===== src/rtl/bb_stream_pkg.sv =====
// Shared types and constants for the streaming register slices.
package bb_stream_pkg;

  typedef enum logic [1:0] {
    EMPTY = 2'd0,
    BUSY  = 2'd1,
    FULL  = 2'd2
  } skid_state_e;

  localparam int CNT_W  = 2;
  localparam int DEF_DW = 8;

endpackage


===== src/rtl/bb_skid_buffer_if.sv =====
// Producer/consumer handshake bundle around the skid buffer.
// The master side is the surrounding fabric and the slave side is the buffer.
interface bb_skid_buffer_if
  import bb_stream_pkg::*;
#(
  parameter int DW = DEF_DW
);
  logic             flush;
  logic             in_valid;
  logic             in_ready;
  logic [DW-1:0]    in_data;
  logic             out_valid;
  logic             out_ready;
  logic [DW-1:0]    out_data;
  logic [CNT_W-1:0] count;

  modport master (
    output flush, in_valid, in_data, out_ready,
    input  in_ready, out_valid, out_data, count
  );

  modport slave (
    input  flush, in_valid, in_data, out_ready,
    output in_ready, out_valid, out_data, count
  );
endinterface


===== src/rtl/bb_data_slot.sv =====
// Enable-loaded payload register with async reset to a fixed value.
module bb_data_slot
  import bb_stream_pkg::*;
#(
  parameter int          DW      = DEF_DW,
  parameter logic [DW-1:0] RST_VAL = '0
) (
  input  logic          clk,
  input  logic          rst,
  input  logic          en_i,
  input  logic [DW-1:0] d_i,
  output logic [DW-1:0] q_o
);

  logic [DW-1:0] data_q;

  always_ff @(posedge clk or posedge rst) begin
    if (rst)       data_q <= RST_VAL;
    else if (en_i) data_q <= d_i;
  end

  assign q_o = data_q;

endmodule


===== src/rtl/bb_skid_buffer.sv =====
// Two-entry valid/ready skid buffer: ready is a registered state decode, so the
// consumer's out_ready never reaches in_ready combinationally.
module bb_skid_buffer
  import bb_stream_pkg::*;
#(
  parameter int          DW      = DEF_DW,
  parameter logic [DW-1:0] RST_VAL = '0
) (
  input logic              clk,
  input logic              rst,
  bb_skid_buffer_if.slave  bus
);

  skid_state_e   state_q, state_d;
  logic          in_fire, out_fire;
  logic          main_en, skid_en;
  logic [DW-1:0] main_d, main_q, skid_q;

  // flush gates both handshakes, so no fire can coincide with a flush
  assign bus.out_valid = (state_q != EMPTY) & ~bus.flush;
  assign bus.in_ready  = (state_q != FULL)  & ~bus.flush;
  assign in_fire       = bus.in_valid & bus.in_ready;
  assign out_fire      = bus.out_valid & bus.out_ready;

  always_ff @(posedge clk or posedge rst) begin
    if (rst) state_q <= EMPTY;
    else     state_q <= state_d;
  end

  always_comb begin
    state_d = state_q;
    main_en = 1'b0;
    skid_en = 1'b0;
    if (bus.flush) begin
      state_d = EMPTY;
    end else begin
      unique case (state_q)
        EMPTY: if (in_fire) begin
          main_en = 1'b1;
          state_d = BUSY;
        end
        BUSY: begin
          if (in_fire && out_fire) begin
            main_en = 1'b1;
          end else if (in_fire) begin
            skid_en = 1'b1;
            state_d = FULL;
          end else if (out_fire) begin
            state_d = EMPTY;
          end
        end
        FULL: if (out_fire) begin
          main_en = 1'b1;
          state_d = BUSY;
        end
        default: state_d = EMPTY;
      endcase
    end
  end

  // main refills from skid when draining FULL, otherwise from the producer
  assign main_d = (state_q == FULL) ? skid_q : bus.in_data;

  bb_data_slot #(.DW(DW), .RST_VAL(RST_VAL)) u_main (
    .clk  (clk),
    .rst  (rst),
    .en_i (main_en),
    .d_i  (main_d),
    .q_o  (main_q)
  );

  bb_data_slot #(.DW(DW), .RST_VAL(RST_VAL)) u_skid (
    .clk  (clk),
    .rst  (rst),
    .en_i (skid_en),
    .d_i  (bus.in_data),
    .q_o  (skid_q)
  );

  assign bus.out_data = main_q;

  always_comb begin
    unique case (state_q)
      BUSY:    bus.count = CNT_W'(1);
      FULL:    bus.count = CNT_W'(2);
      default: bus.count = CNT_W'(0);
    endcase
  end

endmodule


===== src/flat_wrapper.sv =====
// flat-port wrapper written by rule: the top's interface ports become plain ports
module bb_skid_buffer_flat import bb_stream_pkg::*;
#(
  parameter int          DW      = DEF_DW,
  parameter logic [DW-1:0] RST_VAL = '0
)
  (clk, rst, bus_flush, bus_in_valid, bus_in_data, bus_out_ready, bus_in_ready, bus_out_valid, bus_out_data, bus_count);
  bb_skid_buffer_if #(.DW(DW)) bus_i ();
  input logic clk;
  input logic rst;
  input wire logic [$bits(bus_i.flush)-1:0] bus_flush;
  input wire logic [$bits(bus_i.in_valid)-1:0] bus_in_valid;
  input wire logic [$bits(bus_i.in_data)-1:0] bus_in_data;
  input wire logic [$bits(bus_i.out_ready)-1:0] bus_out_ready;
  output wire logic [$bits(bus_i.in_ready)-1:0] bus_in_ready;
  output wire logic [$bits(bus_i.out_valid)-1:0] bus_out_valid;
  output wire logic [$bits(bus_i.out_data)-1:0] bus_out_data;
  output wire logic [$bits(bus_i.count)-1:0] bus_count;
  assign bus_i.flush = bus_flush;
  assign bus_i.in_valid = bus_in_valid;
  assign bus_i.in_data = bus_in_data;
  assign bus_i.out_ready = bus_out_ready;
  assign bus_in_ready = bus_i.in_ready;
  assign bus_out_valid = bus_i.out_valid;
  assign bus_out_data = bus_i.out_data;
  assign bus_count = bus_i.count;
  bb_skid_buffer #(.DW(DW), .RST_VAL(RST_VAL)) u_core (.clk(clk), .rst(rst), .bus(bus_i));
endmodule

===== config.mk =====
export PLATFORM = ihp-sg13g2
export DESIGN_NAME = bb_skid_buffer_flat
export DESIGN_NICKNAME = d
export VERILOG_FILES = /design/src/rtl/bb_stream_pkg.sv /design/src/rtl/bb_skid_buffer_if.sv /design/src/rtl/bb_data_slot.sv /design/src/rtl/bb_skid_buffer.sv /design/src/flat_wrapper.sv
export SDC_FILE = /design/constraint.sdc
export NUM_CORES = 1
export LEC_CHECK = 0
export ABC_AREA = 0
export BUFFER_PORTS_ARGS = -buffer_cell sg13g2_buf_1
export CORE_AREA = 18 18 81 84
export DETAILED_ROUTE_END_ITERATION = 8
export DIE_AREA = 0 0 99 102
export GPL_TIMING_DRIVEN = 0
export PLACE_DENSITY_LB_ADDON = 0.12
export SLEW_MARGIN = 30
export SYNTH_ARGS = -nofsm -noshare
export SYNTH_HDL_FRONTEND = slang
export SYNTH_SLANG_ARGS = --single-unit

===== constraint.sdc =====
create_clock -name clk -period 1.08 [get_ports clk]
set_clock_uncertainty 0.1 [all_clocks]
set_input_delay 0 -clock clk [delete_from_list [all_inputs] [get_ports clk]]
set_output_delay 0 -clock clk [all_outputs]
set_load 0.005 [all_outputs]

Word-level counts from Yosys, hierarchy flattened
Index checks and enable logic that the tools add are counted.

Register bits: 18. Output and inout bits: 12. Word-level logic and storage cells: 36.

Eq/ne operators: 7. Mux-type cells: 17. Bitwise logic cells: 5. Reduce and logical (&&, ||, !) cells: 4.

Operator list (number): 2-bit two-way mux (6); 8-bit two-way mux (1); 1-bit two-way mux (7); 3-bit by 2-bit inequality test with 1-bit output (second input constant) (2); 2-bit one-hot mux with 3 select lines (1); 1-bit AND (4); 4-bit by 2-bit inequality test with 1-bit output (second input constant) (1); 2-bit one-hot mux with 2 select lines (1); 4-bit AND reduction (1); 3-bit inequality test (second input constant) (1); 1-bit one-hot mux with 3 select lines (1); 2-bit by 1-bit == test with 1-bit output (second input constant) (1); 2-bit == test (second input constant) (1); 2-bit zero test (1); 2-bit inequality test (second input constant) (1); 2-bit nonzero test (1); 1-bit logical AND (1); 1-bit inverter (1).

Longest topological paths before layout
Gate-level depths: netlist of the first run.

Depth after elaboration: 8. Depth in mapped cells: 4.

Cells and area by module
From an unflattened synthesis of the first run, not the netlist that was laid out.

Cell total of the unflattened synthesis: 67. Area total of the unflattened synthesis: 1611.1 um2.

Modules (own cells, without submodules): bb_data_slot (instances 2, cells each 18, area an instance 587.9 um2, seq. area each 391.9 um2); bb_skid_buffer (instances 1, cells each 31, area an instance 435.4 um2, seq. area each 98.0 um2).

Least setup slack after synthesis of the first run
OpenSTA, ideal clock, no wires.

Kind: flip-flop to flip-flop. Start point: register u_core.state_q[0]. End point: register u_core.u_skid.data_q[0], in the netlist u_core.u_skid.q_o[0]. Library setup time: 0.122 ns. Data arrival time: 0.755 ns. Slack: 0.104 ns. Stages on the path, launching flop included: 5. Path buffers: 0. Clock period less this slack: 0.976 ns. Cells stage by stage: dfrbpq_1 -> nor2b_2 -> nand2_2 -> nor2_2 -> mux2_1.

Word-level cells in the longest chain between the ends: 7. Elaborated cells on any way between the ends: 12.

RTL lines: from (decl) (line bb_skid_buffer.sv:14) `skid_state_e state_q, state_d;`; from (signal assigned) (line bb_skid_buffer.sv:27) `else state_q <= state_d;`; 2-bit inequality test or 2-bit nonzero test (tied branches) (line bb_skid_buffer.sv:21, bb_skid_buffer.sv:20); 1-bit AND, on equally long branches (line bb_skid_buffer.sv:21, bb_skid_buffer.sv:20); 1-bit AND, on equally long branches (line bb_skid_buffer.sv:22, bb_skid_buffer.sv:23); 1-bit two-way mux or 1-bit logical AND (tied branches) (line bb_skid_buffer.sv:45, bb_skid_buffer.sv:43); 1-bit two-way mux (line bb_skid_buffer.sv:43) `if (in_fire && out_fire) begin`; 1-bit two-way mux * (line bb_skid_buffer.sv:37) `unique case (state_q)`; 1-bit two-way mux * (line bb_skid_buffer.sv:34) `if (bus.flush) begin`; to (signal assigned) (line bb_data_slot.sv:19) `else if (en_i) data_q <= d_i;`; to (decl) (line bb_data_slot.sv:15) `logic [DW-1:0] data_q;`.

Mark *: on every way between the ends. The rest lies on a longest branch, timed or not. A chain may end at the register's enable or synchronous reset.

Final worst setup path of the first run
Start point: input bus_in_valid. End point: register u_core.u_main.data_q[5], in the netlist u_core.u_main.q_o[5].

Word-level cells in the longest chain between the ends: 5. Elaborated cells on any way between the ends: 6.

RTL lines: from (decl) (line flat_wrapper.sv:12) `input wire logic [$bits(bus_i.in_valid)-1:0] bus_in_valid;`; 1-bit AND * (line bb_skid_buffer.sv:22) `assign in_fire = bus.in_valid & bus.in_ready;`; 1-bit logical AND (line bb_skid_buffer.sv:43); 1-bit two-way mux (line bb_skid_buffer.sv:43); 1-bit one-hot mux with 3 select lines * (line bb_skid_buffer.sv:37); 1-bit two-way mux * (line bb_skid_buffer.sv:34); to (signal assigned) (line bb_data_slot.sv:19); to (decl) (line bb_data_slot.sv:15).

Marks and branches as above.

==> impl_metrics.ini, run 1 <==
[final_layout]
fillers = 230
num_antenna_cells = 0
drive_gt1_share_pct = 15.9
nNetsFinal = 126
design_area_um2 = 2030
areaGrowthSynthToFinish_pct = 32.7

[worst_setup_path]
r2r_slack_ns = 0.09
crit_start = bus_in_valid
regToRegStartpoint = u_core.state_q[0]$_DFFE_PP0P_
worstPathMaxFanout = 8
required_ns = 1.05
arrival_ns = 1.01
crit_path_end_kind = register
worst_r2r_endpoint = u_core.u_skid.q_o[3]$_DFFE_PP0P_
worstRegToRegCells = 5
crit_path_end = u_core.u_main.q_o[5]$_DFFE_PP0P_
worstSetupStartpointType = primary input
crit_type = primary input to register

[timing]
tightest_slew_ns = 0.230
finalCriticalPeriod_ns = 1.03
setup_viol = 0
max_slew_margin_pct = 90.8
fmax_ghz = 0.970
slew_violations = 0
setup_ws_ns = 0.0485
fin_crit_sh_pct = 95.5
finalHoldViolCount = 0
rsz0062_at_grt = no
drv_fanout = 0

[route]
ant_nets = 0
wl_mm = 2.75
dr.first_iter.drc_count = 42
route.detailed.drc = 0
via_count = 591
drtPass1Iterations = 3
avgViaCountPerCell = 5.23
wire_per_inst_um = 24.3

[pwr]
p_leak_uw = 0.137
p_per_area_nw_per_um2 = 791
peakVddDrop_v = 0.00412

[synth]
syn_inst = 65
ys_warn_count = 1
yosysMostFrequentCell = mux2_1
seq_area_frac_synth_pct = 57.7
syn_area_um2 = 1530
syn_nets = 78
synth.distinct_cells = 16
yosys-top-cells-area = dfrbpq_1 58%, mux2_1 29%, a21oi_1 1.8%
netlist.area_leader.share_pct = 57.7
synth_largest_area_cell = dfrbpq_1
ys.flop_type = dfrbpq_1
ys_ff_latch = 18
avgSynthCellArea_um2 = 23.5
synthTopCellsByCount = 24 x mux2_1, 18 x dfrbpq_1, 3 x a21oi_1, 3 x nand2b_1, 3 x nor2_1

[grt]
first_global_vias = 692
grt_util_all_layers_pct = 4.23
grt_max_degree = 9
grt-ovfl-total = 0
antenna_found_initial = 0
grt_pass1_wl_mm = 4.51

[clock_tree]
clk_latency_ns = 0.19
cts_buffers = 5
path_clk_slew_ns = 0.06
cts_tree = done
cts_sinks = 18
clk_path_buf_depth = 2
htreeDepth = 2
root_buffer = buf_2

[floorplan]
boundaryPins = 25
die-area_um2 = 10100
start_util_pct = 38.1
die_width_um = 99
nWellTaps = 0
rows = 17
core_um2 = 4010
die_h_um = 102

[flow_run]
drv_cap = 0

[worst_hold_path]
hp-class = primary input to asynchronous set/reset pin

[placement]
gp_congestion = 0.480
dpl_cell_area_um2 = 1730
pre_cts_ws_ns = -0.135
io_buffer_count = 24
dp_hpwl_mm = 1.98

[outcome]
status = completed
flip-flops by register name, summed over array words and instances (netlist names):
signal             cells
u_core.state_q         2
u_core.u_main.q_o      8
u_core.u_skid.q_o      8
worst min-delay path by stage:
stage | startpoint | slack [ns] | endpoint | depth (start not counted)
final | rst | 0.03 | u_core.u_skid.q_o[3]$_DFFE_PP0P_ | 3
after global routing | rst | 0.02 | u_core.u_skid.q_o[3]$_DFFE_PP0P_ | 3
after CTS | rst | 0.03 | u_core.u_skid.q_o[3]$_DFFE_PP0P_ | 3
after detailed placement | bus_flush | 0.11 | u_core.state_q[0]$_DFFE_PP0P_ | 2
after global placement | bus_flush | 0.09 | u_core.state_q[0]$_DFFE_PP0P_ | 2
after floorplan | bus_flush | -0.07 | bus_in_ready | 1
through the flow:
stage	std cells	power (µW)	utilization (%)	setup TNS [ns]	hold slack, ns
floorplan	65	1260	-	0	-0.0728
global placement	89	1340	42.4	-0.280	0.0932
detailed placement	93	1350	43.2	-1.03	0.107
CTS	114	1620	50.4	0	0.0252
global route	113	1690	50.5	0	0.0205
finish	113	1600	50.5	0	0.0286
critical path: stages:
cell	delay [ns]
dlygate4sd3_1	0.34
buf_1	0.11
nor2b_2	0.13
a22oi_1	0.08
nor2_2	0.09
buf_8	0.10
mux2_1	0.16
per-layer routing:
layer | routed length [µm] | global-route usage, %
Metal5 | 0 | 0
Metal3 | 1300 | 7.40
Metal4 | 0 | 0
Metal2 | 1440 | 9.73
cell usage in the layout, fill, tap and decap left out:
cell type and n:
buf_4 1, nor2b_2 2, or2_2 1, dfrbpq_2 2, inv_1 4, buf_2 7
nand2_1 1, buf_8 2, nor2b_1 1, dlygate4sd3_1 11, dfrbpq_1 16, o21ai_1 1
nor2_1 3, a21oi_1 3, buf_1 26, nor2_2 2, nand2b_1 3, nand2_2 1
or2_1 1, a22oi_1 1, mux2_1 24
cell type report:
cell class	count	area, µm²	share of cell area, %
plain buffers	1	9.07	0.448
clock inverters	2	10.9	0.537
flip-flops and latches	18	885	43.7
repair buffers	41	439	21.7
clock buffers	5	45.4	2.24
multi-input cells	44	626	30.9
inverters	2	10.9	0.537
cells by family (layout without fill, tap and decap cells):
kind of cell | Yosys count | in the layout | synth area share (%)
mux | 24 | 24 | 28.5
buf+inv | 3 | 51 | 1.31
simple gates | 15 | 15 | 9.38
compound gates | 5 | 5 | 3.09
flops | 18 | 18 | 57.7
report_power, final:
part / internal [µW] / total (µW) / switching, µW
combinational: 153 / 226 / 72.9
sequential: 1090 / 1130 / 48.6
clock: 97.5 / 242 / 145
total: 1340 / 1600 / 266
timing repair:
item / CTS / global route
gates resized for setup: 2 / 3
endpoints found under the hold margin: 13 / 0
endpoints found under the setup margin: 18 / 14
hold buffers: 11 / 0
pin swaps: 2 / 0
setup buffers: 3 / 0
Note: power is estimated with default switching activity, not from simulation.
==> inputs of run 2 (changes only) <==
CTS_BUF_LIST = sg13g2_buf_8   (was default)
==> impl_metrics.ini, run 2 (synthesis results as in run 1) <==
[outcome]
status = completed

[pwr]
p_per_area_nw_per_um2 = 914
p_int_uw = 1590
totalPowerFinal_uw = 1890
peakVddDrop_v = 0.00353
p_comb_share_pct = 11.8
power_frac_seq_pct = 60.4
p_leak_uw = 0.136
clockPowerShare_pct = 27.8
power.switching_uw = 302
switching_share_pct = 16.0

[floorplan]
rows = 17
die_h_um = 102
core_um2 = 4010
nWellTaps = 0
start_util_pct = 38.1
boundaryPins = 25
die-area_um2 = 10100
die_width_um = 99

[route]
wl_metal4_um = 0
drt-metal2-wl_mm = 1.58
wl_metal3_mm = 1.26
avgViaCountPerCell = 5.20
wl_mm = 2.84
route.detailed.drc = 0
via_count = 582
drtPass1Iterations = 4
wire_per_inst_um = 25.3
dr.first_iter.drc_count = 53
ant_nets = 0

[clock_tree]
htreeDepth = 2
clk_path_buf_depth = 2
cts_sinks = 18
root_buffer = buf_8
path_clk_slew_ns = 0.03
cts_buffers = 5
clk_latency_ns = 0.14
cts_tree = done

[placement]
dp_hpwl_mm = 1.98
post-place-cells = 93
pre_cts_ws_ns = -0.135
gp_congestion = 0.480
io_buffer_count = 24

[worst_setup_path]
worstPathMaxFanout = 8
crit_type = register to register
worstSetupStartpointType = register
crit_path_end_kind = register
required_ns = 1.00
arrival_ns = 0.94

[timing]
finalHoldViolCount = 0
max_slew_margin_pct = 90.3
finalCriticalPeriod_ns = 1.02
setup_viol = 0
slew_violations = 0
setup_ws_ns = 0.0574
setup_tns_ns = 0
fin_crit_sh_pct = 94.7
rsz0062_at_grt = no
fmax_ghz = 0.978
tightest_slew_ns = 0.244
drv_fanout = 0

[final_layout]
layout_common_cells = 26 x buf_1, 24 x mux2_1, 16 x dfrbpq_1, 10 x dlygate4sd3_1, 6 x buf_8
post-route-util_pct = 51.6
nNetsFinal = 125
drive_gt1_share_pct = 16.1
layout_commonest_cell = buf_1
fin_cells = 112
num_antenna_cells = 0
fillers = 232
areaGrowthSynthToFinish_pct = 35.4

[grt]
grt_pass1_wl_mm = 4.56
grt_max_degree = 9
antenna_found_initial = 0
grt-ovfl-total = 0
first_global_vias = 682
grt_util_all_layers_pct = 4.37

[worst_hold_path]
hp-class = primary input to register

[flow_run]
drv_cap = 0
==> run 2: per-layer routing <==
| layer | GRT usage, % | vias up | part of all wire (%) |
|---|---|---|---|
| Metal1 | - | 335 | - |
| Metal2 | 10.9 | 247 | 56 |
| Metal3 | 6.99 | 0 | 44 |
| Metal4 | 0 | 0 | 0 |
| Metal5 | 0 | - | 0 |
==> run 2: path summary, 6_finish.rpt <==
kind,startpoint,endpoint,slack [ns],cells after the start
max,u_core.state_q[0]$_DFFE_PP0P_,u_core.u_main.q_o[2]$_DFFE_PP0P_,0.06,5
min,bus_out_ready,u_core.state_q[1]$_DFFE_PP0P_,0.03,3
max reg2reg,u_core.state_q[0]$_DFFE_PP0P_,u_core.u_main.q_o[2]$_DFFE_PP0P_,0.06,5
min reg2reg,u_core.u_main.q_o[3]$_DFFE_PP0P_,u_core.u_main.q_o[3]$_DFFE_PP0P_,0.21,1
max in group asynchronous,rst,u_core.u_main.q_o[6]$_DFFE_PP0P_,0.49,4
min in group asynchronous,rst,u_core.u_skid.q_o[3]$_DFFE_PP0P_,0.08,3
==> run 2: metrics by stage <==
stage                     hold slack (ns)  instance area [µm²]
final                              0.0259                 2070
after global routing               0.0340                 2070
after CTS                          0.0239                 2070
after detailed placement            0.107                 1730
after global placement             0.0932                 1700
after floorplan                   -0.0728                 1530
==> run 2: cell type report <==
| cell class | count | area [µm²] | area share (%) |
|---|---|---|---|
| clock inverters | 2 | 10.9 | 0.526 |
| inverters | 2 | 10.9 | 0.526 |
| plain buffers | 1 | 9.07 | 0.439 |
| clock buffers | 5 | 118 | 5.70 |
| flip-flops and latches | 18 | 885 | 42.8 |
| repair buffers | 40 | 408 | 19.7 |
| multi-input cells | 44 | 626 | 30.3 |
==> run 2: critical path, stage by stage, from the launching register on <==
cell and delay [ns]:
dfrbpq_2 0.21, nand2b_1 0.08, buf_2 0.10, buf_4 0.14
mux2_1 0.17, mux2_1 0.11
==> run 2: repair_timing <==
action	in CTS	in global routing
hold endpoints to repair	10	0
endpoints found under the setup margin	17	14
pin swaps	2	0
gates resized for setup	2	2
hold buffers	10	0
setup buffers	3	0
==> run 2: power groups by stage <==
stage          combinational [µW]  clock [µW]  sequential (µW)
3_5_place_dp                  202           0             1150
5_1_grt                       251         572             1160
2_1_floorplan                 126           0             1140
4_1_cts                       228         536             1140
3_3_place_gp                  195           0             1140
6_report                      223         525             1140
==> inputs of run 3 (changes only) <==
CTS_BUF_LIST = sg13g2_buf_4   (was sg13g2_buf_8)
==> impl_metrics.ini, run 3 (synthesis results as in run 1) <==
[worst_setup_path]
required_ns = 1.05
r2r_slack_ns = 0.09
max_stage_delay_ns = 0.36
worstSetupStartpointType = primary input
crit_path_end_kind = register
crit_path_end = u_core.u_skid.q_o[6]$_DFFE_PP0P_
worstRegToRegCells = 5
arrival_ns = 0.97
worstPathMaxFanout = 5
crit_start = bus_flush
worst_r2r_endpoint = u_core.u_skid.q_o[6]$_DFFE_PP0P_
cpMaxStageDelayCell = dlygate4sd3_1
crit_chain = dlygate4sd3_1, buf_1, or2_1, nor2_2, buf_2, mux2_1
regToRegStartpoint = u_core.state_q[0]$_DFFE_PP0P_
crit_type = primary input to register

[route]
drtPass1Iterations = 3
route.detailed.drc = 0
avgViaCountPerCell = 5.31
wl_metal4_um = 0
wl_metal3_mm = 1.31
wire_per_inst_um = 24.8
top_layer = Metal3
wl_mm = 2.77
dr.first_iter.drc_count = 51
via_count = 595
ant_nets = 0
drt-metal2-wl_mm = 1.47

[floorplan]
die-area_um2 = 10100
boundaryPins = 25
start_util_pct = 38.1
nWellTaps = 0
core_um2 = 4010
die_h_um = 102
die_width_um = 99
rows = 17

[final_layout]
num_antenna_cells = 0
nNetsFinal = 125
layout_commonest_cell = buf_1
areaGrowthSynthToFinish_pct = 33.6
layout_common_cells = 25 x buf_1, 24 x mux2_1, 16 x dfrbpq_1, 11 x dlygate4sd3_1, 5 x buf_4
drive_gt1_share_pct = 16.1
design_area_um2 = 2040

[timing]
rsz0062_at_grt = no
finalHoldViolCount = 0
fin_crit_sh_pct = 93.1
setup_ws_ns = 0.0745
finalCriticalPeriod_ns = 1.01
drv_fanout = 0
setup_viol = 0
slew_violations = 0
max_slew_margin_pct = 90.6
fmax_ghz = 0.995
tightest_slew_ns = 0.237

[grt]
first_global_vias = 692
grt_max_degree = 9
antenna_found_initial = 0
grt_pass1_wl_mm = 4.56
grt_util_all_layers_pct = 4.28
grt-ovfl-total = 0

[clock_tree]
cts_tree = done
htreeDepth = 2
cts_sinks = 18
clk_latency_ns = 0.18
path_clk_slew_ns = 0.04
root_buffer = buf_4
clk_path_buf_depth = 2
cts_buffers = 5

[placement]
gp_congestion = 0.480
dp_hpwl_mm = 1.98
io_buffer_count = 24
dpl_cell_area_um2 = 1730
pre_cts_ws_ns = -0.135

[pwr]
totalPowerFinal_uw = 1690
p_per_area_nw_per_um2 = 828
peakVddDrop_v = 0.00413
p_leak_uw = 0.137

[worst_hold_path]
hp-class = primary input to asynchronous set/reset pin

[outcome]
status = completed

[flow_run]
drv_cap = 0
==> run 3: cell types whose count changed in the layout (fill, tap and decap cells not counted) <==
cell,delta
buf_1,-1
dlygate4sd3_1,+1
buf_4,+4
buf_8,-4
==> run 3: cell type report <==
| type | count | area (µm²) |
|---|---|---|
| Buffer | 1 | 9.07 |
| Inverter | 2 | 10.9 |
| Sequential cell | 18 | 885 |
| Multi-Input combinational cell | 44 | 626 |
| Clock buffer | 5 | 72.6 |
| Clock inverter | 2 | 10.9 |
| Fill cell | 229 | 1970 |
| Timing Repair Buffer | 40 | 426 |
==> run 3: power breakdown <==
group | internal [µW] | switching (µW)
Sequential | 1090 | 48.3
Clock | 175 | 151
Combinational | 152 | 72.8
Total | 1420 | 272
==> run 3: worst max-delay path, delay by kind of cell <==
| family | cells | cell delay, ns |
|---|---|---|
| buffers and inverters | 3 | 0.60 |
| and+or+nand+nor | 2 | 0.20 |
| muxes | 1 | 0.17 |
==> run 3: how the worst min path moves through the flow <==
stage	start	to	slack [ns]	cells past startpoint
detailed placement	bus_flush	u_core.state_q[0]$_DFFE_PP0P_	0.11	2
CTS	rst	u_core.u_skid.q_o[3]$_DFFE_PP0P_	0.04	3
global placement	bus_flush	u_core.state_q[0]$_DFFE_PP0P_	0.09	2
floorplan	bus_flush	bus_in_ready	-0.07	1
finish	rst	u_core.u_skid.q_o[3]$_DFFE_PP0P_	0.03	3
global route	rst	u_core.u_skid.q_o[3]$_DFFE_PP0P_	0.05	3
==> run 3: per-stage QoR <==
| stage | hold slack, ns | setup TNS (ns) | utilization, % | std cells |
|---|---|---|---|---|
| 3_5_place_dp | 0.107 | -1.03 | 43.2 | 93 |
| 3_3_place_gp | 0.0932 | -0.280 | 42.4 | 89 |
| 2_1_floorplan | -0.0728 | 0 | - | 65 |
| 6_report | 0.0336 | 0 | 50.9 | 112 |
| 4_1_cts | 0.0351 | 0 | 51.0 | 114 |
| 5_1_grt | 0.0483 | 0 | 50.9 | 112 |
==> run 3: metal layers <==
| metal | GRT usage, % | vias up |
|---|---|---|
| Metal1 | - | 338 |
| Metal3 | 7.36 | 0 |
| Metal5 | 0 | - |
| Metal2 | 9.97 | 257 |
| Metal4 | 0 | 0 |
==> run 3: what timing repair did <==
action	in CTS	in global routing
hold endpoints to repair	10	0
gates cloned	0	0
endpoints found under the setup margin	18	17
setup buffers	3	0
hold buffers	11	0
resized for setup	2	3
pin swaps	2	0
